### src/rtl/prng_pkg.sv
// prng_pkg: shared types and constants for the PRNG read-collector slice
package prng_pkg;
  localparam int WORD_W = 32;
  localparam int MAX_N = 1000;
  typedef enum logic [2:0] {IDLE, WAIT_WR, READ, DRAIN, TERM, DONE} state_e;
endpackage

### src/rtl/prng_read_collector_if.sv
// prng_read_collector_if: 32-bit valid/ready output stream with last marker
interface prng_read_collector_if;
  import prng_pkg::*;
  logic [WORD_W-1:0] m_data;
  logic m_valid;
  logic m_ready;
  logic m_last;
  modport master (output m_data, m_valid, m_last, input m_ready);
  modport slave (input m_data, m_valid, m_last, output m_ready);
endinterface

### src/rtl/prng_pair_fifo.sv
// prng_pair_fifo: first-word-fall-through sync FIFO with a 1- or 2-word push and 1-word pop
module prng_pair_fifo #(
  parameter int DEPTH = 16,
  parameter int W = 32
) (
  input  logic clk,
  input  logic Reset,
  input  logic push,
  input  logic push2,
  input  logic [W-1:0] d0,
  input  logic [W-1:0] d1,
  input  logic pop,
  output logic [W-1:0] q,
  output logic empty,
  output logic [$clog2(DEPTH):0] free
);
  localparam int AW = $clog2(DEPTH);
  localparam int CW = AW + 1;
  logic [W-1:0] mem [DEPTH];
  logic [AW-1:0] wp, rp;
  logic [CW-1:0] cnt, nw;
  logic rd;
  assign nw = CW'(push) + CW'(push && push2);
  assign rd = pop && !empty;
  assign empty = cnt == '0;
  assign q = mem[rp];
  assign free = CW'(DEPTH) - cnt;
  always_ff @(posedge clk) begin
    if (push) mem[wp] <= d0;
    if (push && push2) mem[wp + AW'(1)] <= d1;
  end
  always_ff @(posedge clk) begin
    if (Reset) begin
      wp <= '0;
      rp <= '0;
      cnt <= '0;
    end else begin
      wp <= wp + AW'(nw);
      rp <= rp + AW'(rd);
      cnt <= cnt + nw - CW'(rd);
    end
  end
  // the upstream credit rule must keep every push within the free space
  always_ff @(posedge clk) assert (Reset || free >= nw);
endmodule

### src/rtl/prng_read_collector.sv
// prng_read_collector: requests paired BRAM reads after PRNG write-back and streams them with a running XOR checksum
module prng_read_collector
  import prng_pkg::*;
#(
  parameter int READ_LAT = 2,
  parameter int FIFO_DEPTH = 16,
  parameter int CNT_W = 32
) (
  input  logic clk,
  input  logic Reset,
  input  logic [CNT_W-1:0] n,
  input  logic prngDone,
  input  logic busy,
  input  logic [WORD_W-1:0] readA,
  input  logic [WORD_W-1:0] readB,
  output logic readRqst,
  output logic done,
  output logic [WORD_W-1:0] checksum,
  prng_read_collector_if.master m
);
  localparam int CW = $clog2(FIFO_DEPTH) + 1;
  state_e st, st_nx;
  logic [CNT_W-1:0] n_q, issued, captured, sent, pairs, outst;
  logic [READ_LAT-1:0] lat;
  logic [CW-1:0] free;
  logic pd_q, seen_busy, issue, cap, two, empty, xfer;
  assign pairs = n_q - (n_q >> 1);
  assign outst = issued - captured;
  assign cap = lat[READ_LAT-1];
  // odd n: the final pair's port-A word repeats index h and is dropped
  assign two = !(n_q[0] && captured == pairs - CNT_W'(1));
  assign m.m_valid = !empty;
  assign m.m_last = m.m_valid && sent == n_q - CNT_W'(1);
  assign xfer = m.m_valid && m.m_ready;
  assign done = st == DONE;
  prng_pair_fifo #(.DEPTH(FIFO_DEPTH), .W(WORD_W)) u_fifo (
    .clk(clk),
    .Reset(Reset),
    .push(cap),
    .push2(two),
    .d0(two ? readA : readB),
    .d1(readB),
    .pop(xfer),
    .q(m.m_data),
    .empty(empty),
    .free(free)
  );
  always_comb begin
    st_nx = st;
    issue = 1'b0;
    case (st)
      IDLE: if (prngDone && !pd_q) st_nx = n == '0 ? TERM : WAIT_WR;
      WAIT_WR: if (seen_busy && !busy && prngDone) st_nx = READ;
      READ: begin
        issue = issued != pairs && CNT_W'(free) >= (outst << 1) + CNT_W'(2);
        st_nx = issued == pairs ? DRAIN : READ;
      end
      DRAIN: if (captured == pairs) st_nx = TERM;
      TERM: st_nx = DONE;
      default: st_nx = st;
    endcase
    readRqst = issue || st == TERM;
  end
  always_ff @(posedge clk) begin
    if (Reset) begin
      st <= IDLE;
      n_q <= '0;
      issued <= '0;
      captured <= '0;
      sent <= '0;
      lat <= '0;
      pd_q <= 1'b0;
      seen_busy <= 1'b0;
      checksum <= '0;
    end else begin
      st <= st_nx;
      pd_q <= prngDone;
      if (st == IDLE && prngDone && !pd_q) n_q <= n;
      seen_busy <= st == WAIT_WR && (seen_busy || busy);
      issued <= issued + CNT_W'(issue);
      captured <= captured + CNT_W'(cap);
      lat <= READ_LAT'({lat, issue});
      if (xfer) begin
        sent <= sent + CNT_W'(1);
        checksum <= checksum ^ m.m_data;
      end
    end
  end
endmodule

### src/flat_wrapper.sv
// flat-port wrapper written by rule: the top's interface ports become plain ports
module prng_read_collector_flat import prng_pkg::*;
#(
  parameter int READ_LAT = 2,
  parameter int FIFO_DEPTH = 16,
  parameter int CNT_W = 32
)
  (clk, Reset, n, prngDone, busy, readA, readB, readRqst, done, checksum, m_m_data, m_m_valid, m_m_last, m_m_ready);
  prng_read_collector_if m_i ();
  input  logic clk;
  input  logic Reset;
  input  logic [CNT_W-1:0] n;
  input  logic prngDone;
  input  logic busy;
  input  logic [WORD_W-1:0] readA;
  input  logic [WORD_W-1:0] readB;
  output logic readRqst;
  output logic done;
  output logic [WORD_W-1:0] checksum;
  output wire logic [$bits(m_i.m_data)-1:0] m_m_data;
  output wire logic [$bits(m_i.m_valid)-1:0] m_m_valid;
  output wire logic [$bits(m_i.m_last)-1:0] m_m_last;
  input wire logic [$bits(m_i.m_ready)-1:0] m_m_ready;
  assign m_m_data = m_i.m_data;
  assign m_m_valid = m_i.m_valid;
  assign m_m_last = m_i.m_last;
  assign m_i.m_ready = m_m_ready;
  prng_read_collector #(.READ_LAT(READ_LAT), .FIFO_DEPTH(FIFO_DEPTH), .CNT_W(CNT_W)) u_core (.clk(clk), .Reset(Reset), .n(n), .prngDone(prngDone), .busy(busy), .readA(readA), .readB(readB), .readRqst(readRqst), .done(done), .checksum(checksum), .m(m_i));
endmodule
### config.mk
export PLATFORM = ihp-sg13g2
export DESIGN_NAME = prng_read_collector_flat
export DESIGN_NICKNAME = d
export VERILOG_FILES = /design/src/rtl/prng_pkg.sv /design/src/rtl/prng_read_collector_if.sv /design/src/rtl/prng_pair_fifo.sv /design/src/rtl/prng_read_collector.sv /design/src/flat_wrapper.sv
export SDC_FILE = /design/constraint.sdc
export NUM_CORES = 2
export LEC_CHECK = 0
export CORE_ASPECT_RATIO = 0.8
export CORE_MARGIN = 22
export CORE_UTILIZATION = 60
export CTS_CLUSTER_SIZE = 5
export DETAILED_ROUTE_END_ITERATION = 8
export DONT_BUFFER_PORTS = 1
export GPL_ROUTABILITY_DRIVEN = 1
export MAX_ROUTING_LAYER = Metal4
export PLACE_DENSITY = 0.76
export SLEW_MARGIN = 40
export SYNTH_ARGS = -nofsm -noshare
export SYNTH_HDL_FRONTEND = slang
export SYNTH_HIERARCHICAL = 1
export SYNTH_SLANG_ARGS = --single-unit
### constraint.sdc
create_clock -name clk -period 3.7 [get_ports clk]
set_input_delay 0.37 -clock clk [delete_from_list [all_inputs] [get_ports clk]]
set_output_delay 0.37 -clock clk [all_outputs]
set_load 0.01 [all_outputs]
Word-level counts from Yosys, hierarchy flattened
Memory sizes are Yosys's and may differ from the RTL's. A register that Yosys moved wholly into a read port is not among the register bits.
Index checks and enable logic that the tools add are counted.
{"block": "op_classes", "bitwise_logic": 1, "n_eq_ne": 13, "order_cmp": 1, "addsub": 15, "muxes": 13, "reduce_logical": 23}
{"op": "$eq A32 B32 Y1", "n": 4}
{"op": "$add A32 B1 Y32", "n": 2}
{"op": "$sub A32 B1 Y32 const B", "n": 2}
{"op": "$add A32 B1 Y32 const B", "n": 1}
{"op": "$add A32 B2 Y32 const B", "n": 1}
{"op": "$ge A5 B32 Y1", "n": 1}
{"op": "$logic_not A32 Y1", "n": 1}
{"op": "$mux W32", "n": 1}
{"op": "$ne A32 B32 Y1", "n": 1}
{"op": "$sub A32 B31 Y32", "n": 1}
{"op": "$xor A32 B32 Y32", "n": 1}
{"op": "$sub A31 B31 Y31", "n": 1}
{"op": "$pmux W3 S5", "n": 1}
{"op": "$logic_and A1 B1 Y1", "n": 12}
{"op": "$mux W3", "n": 4}
{"op": "$eq A3 B2 Y1 const B", "n": 2}
{"op": "$eq A3 B3 Y1 const B", "n": 2}
{"op": "$mux W1", "n": 6}
{"op": "$ne A2 B1 Y1 const B", "n": 3}
{"op": "$add A5 B2 Y5", "n": 1}
{"op": "$logic_not A5 Y1", "n": 1}
{"op": "$reduce_bool A5 Y1", "n": 1}
{"op": "$sub A5 B1 Y5", "n": 1}
{"op": "$sub A5 B5 Y5 const A", "n": 1}
{"op": "other kinds (10)", "n": 14}
{"block": "word_totals", "word_cells": 79, "mem_bits_rw": 512, "register_bits": 180, "output_inout_bits": 68, "inputBits": 101, "memories": 1}
{"memory": "u_core.u_fifo.mem", "words": 16, "word_bits": 32, "read_ports": 1, "rd_clocked_by_memory_dff": 1, "write_ports": 2, "line_no": "prng_pair_fifo.sv:19", "text": "logic [W-1:0] mem [DEPTH];"}

Longest topological paths before layout
{"block": "depth", "depth_word": 9, "depth_mapped": 30, "mapped_depth_nobuf": 18}

Hierarchy
The synthesis kept the hierarchy.
{"module": "prng_pair_fifo", "area_per_inst_um2": 52102.2, "cells_each": 2715, "seq_area_each_um2": 25719.1, "instances": 1}
{"module": "prng_read_collector", "area_per_inst_um2": 28679.2, "cells_each": 2202, "seq_area_each_um2": 8181.1, "instances": 1}

Worst setup path after synthesis
No wires, ideal clock.
{"block": "synth_path", "kind": "reg2reg", "start": "reg u_core.n_q[1]", "end": "mem u_core.u_fifo.mem[9][10]", "path_stages_with_launch": 30, "t_required_ns": 3.574, "path_buffers": 12, "t_arrival_ns": 3.213, "period_less_slack_ns": 3.339, "setup_slack_ns": 0.361, "setup_ns": 0.126, "cell_sequence": "dfrbpq_1 > buf_16 > nand3_1 > buf_2 > a221oi_1 > buf_2 > nor2_1 > nor4_2 > nand4_1 > buf_4 > nor4_2 > buf_8 > nand3_1 > buf_4 > nor4_2 > nand3_1 > buf_4 > nor2_2 > a21oi_1 > a21oi_2 > nand4_1 > buf_8 > nand3b_1 > buf_4 > nor4_2 > buf_8 > or2_1 > buf_8 > buf_16 > o21ai_1"}
{"element": "start, declared", "line_no": "prng_read_collector.sv:23", "text": "logic [CNT_W-1:0] n_q, issued, captured, sent, pairs, outst;"}
{"element": "start signal, assigned", "line_no": "prng_read_collector.sv:78", "text": "if (st == IDLE && prngDone && !pd_q) n_q <= n;"}
{"element": "end, declared", "line_no": "prng_pair_fifo.sv:19"}

==> run summary <==
Post-route DRC = 0
Chip height = 372 microns
Max FO, Critical Path = 8
Final setup fails = 356
VDD IR max = 9.91 mV
Worst Path Required = 3950 ps
Max Slew Vio Count = 0
Outcome = finished, violations left
First-pass GRT wire length = 297,000 microns
Initial antenna violation count = 0
Routed WL per cell = 36.0 microns
Syn-to-layout area delta = 21.1%
Fin. Hold Viols = 0
Layout Skew = 20.1 ps
Num tapcells = 0
Clock Sinks = 692
Post-layout nets = 6,000
Drt total wl = 213,000 microns
Peak Freq = 0.262 GHz
Clk buf depth = 4
Metal4 Wirelength = 19,700 microns
Syn Inst Count = 4,916
Crit path time final = 3820 ps
RSZ-0062 raised after global routing = true
Worst slew pin tran = 1020 ps
CTS tree = built
HP Class = input pin to flop
Slew HR = 59.3%
Post-layout util = 73.4%
WL Metal2 = 95,000 microns
Final setup margin = -120 ps
Failing checks = max-fanout violations, negative setup slack
Drt first pass iters = 5
Crit path kind = flop to flop
Register area = 33,900 sq um
TritonCTS Buffers = 188
H-Tree Depth = 5
Cell count after placement = 5,546
Final Wtd Congestion = 0.660
Die W = 454 microns
Metal3 WL post-DR = 98,200 microns
Root Buffer = buf_16
Critical path capture point type = flop
Diode count = 0
Arrival @ worst endpoint = 4070 ps
Pwr Density = 222 nW/um^2
Share of cells above drive strength 1 = 11.2%
Total die area = 169,000 sq um
Filler cells = 5,329
Min Hold Slack = 41.2 ps
Pins over their fanout limit = 1
Vias in the first global route = 39,100
DRT iter0 DRCs = 3,717
Worst skew pair latency = 420 ps
Leakage Power = 3090 nW
Final period utilization = 103%
Max-Cap Viols = 0
Initial Utilization = 60.6%
Overall routing resource usage = 20.7%
Type of origin of the critical path = flop
Port Buffers = 0
Via Count = 41,100
Detailed Place HPWL = 147,000 microns
GR Overflow Total = 0
Mean Syn Cell Area = 16.4 sq um
Top Ports = 169
Most frequent cells in the layout = tiehi (692), dfrbpq_1 (677), o21ai_1 (520), a22oi_1 (511), inv_1 (498)
CORE AREA = 133,000 sq um
Uppermost layer routed = Metal4
Synthesized area = 80,800 sq um
Multi-input logic area = 37,000 sq um
Ys Warns = 5
Most common cell after layout, fill and taps aside = tiehi
Reg clk slew, reported paths = 20 ps
Antenna viol nets, final = 0
Final cell count without fillers = 5,909
Vias per cell = 6.95
Rows = 86
Largest net degree at the start of global routing = 191
## worst paths after layout
check                           cells past startpoint                 endpoint  slack, ps     startpoint
worst min-delay path                                1       u_core/checksum[3]         40          Reset
worst max-delay path                               24  u_core/u_fifo/mem[5][7]       -120  u_core/n_q[5]
worst max register to register                     24  u_core/u_fifo/mem[5][7]       -120  u_core/n_q[5]
worst min register to register                      1            u_core/lat[1]        260  u_core/lat[0]
## critical path, stage by stage, from the launching register on
cell      delay, ps
dfrbpq_2        190
buf_1           130
buf_1           100
nor4_1          210
nor2_1          110
buf_1           120
o21ai_1         160
or2_1           160
xnor2_1         130
buf_2           120
o21ai_1         120
nor4_2          200
nor2b_2         140
nand4_1         140
nor4_2          210
nand4_1         170
nor3_1          130
nand4_1         200
buf_4           150
buf_1            80
nand2_2          70
nor4_2           80
or2_2           260
buf_8           140
o21ai_1         130
## flip-flops by register name (all words and copies together) (netlist names), 3 cells and up
signal,cells
u_core/n_q,32
u_core/u_fifo/mem,512
u_core/u_fifo/rp,4
u_core/checksum,32
u_core/u_fifo/wp,4
u_core/sent,32
u_core/st,3
u_core/captured,32
u_core/issued,32
u_core/u_fifo/cnt,5
## area by class of cell
type	instances	area share (%)
Multi-Input combinational cell	3066	37.8
Sequential cell	692	34.7
Timing Repair Buffer	761	10.4
Clock buffer	200	9.25
Tie cell	692	5.13
Inverter	498	2.77
## metal layers
| metal | global-route usage [%] | up-vias |
|---|---|---|
| Metal3 | 25.6 | 2713 |
| Metal5 | - | - |
| Metal4 | 0.756 | 0 |
| Metal1 | - | 18900 |
| Metal2 | 34.3 | 19400 |
## report_power, final
| part | total [mW] | switching [mW] | internal [mW] |
|---|---|---|---|
| clock network | 10.9 | 3.09 | 7.82 |
| registers | 9.63 | 0.0514 | 9.58 |
| logic | 1.18 | 0.718 | 0.461 |
## stage by stage
stage	cell area, sq um	worst slack, ps	TNS, ps	total power, mW
6_report	97800	-120	-10340	21.7
2_1_floorplan	85800	361	0	10.5
5_1_grt	97800	-341	-125340	22.1
3_3_place_gp	84700	-151	-16470	10.7
4_1_cts	94600	-20.1	-27.3	21.5
3_5_place_dp	84700	-253	-64930	10.7
## timing repair
action,CTS,global route
gates resized for setup,47,291
pin swaps,37,117
setup buffers,57,96
endpoints found under the hold margin,12,0
hold buffers,12,0
endpoints found under the setup margin,544,554
Note: power is estimated with default switching activity, not from simulation.
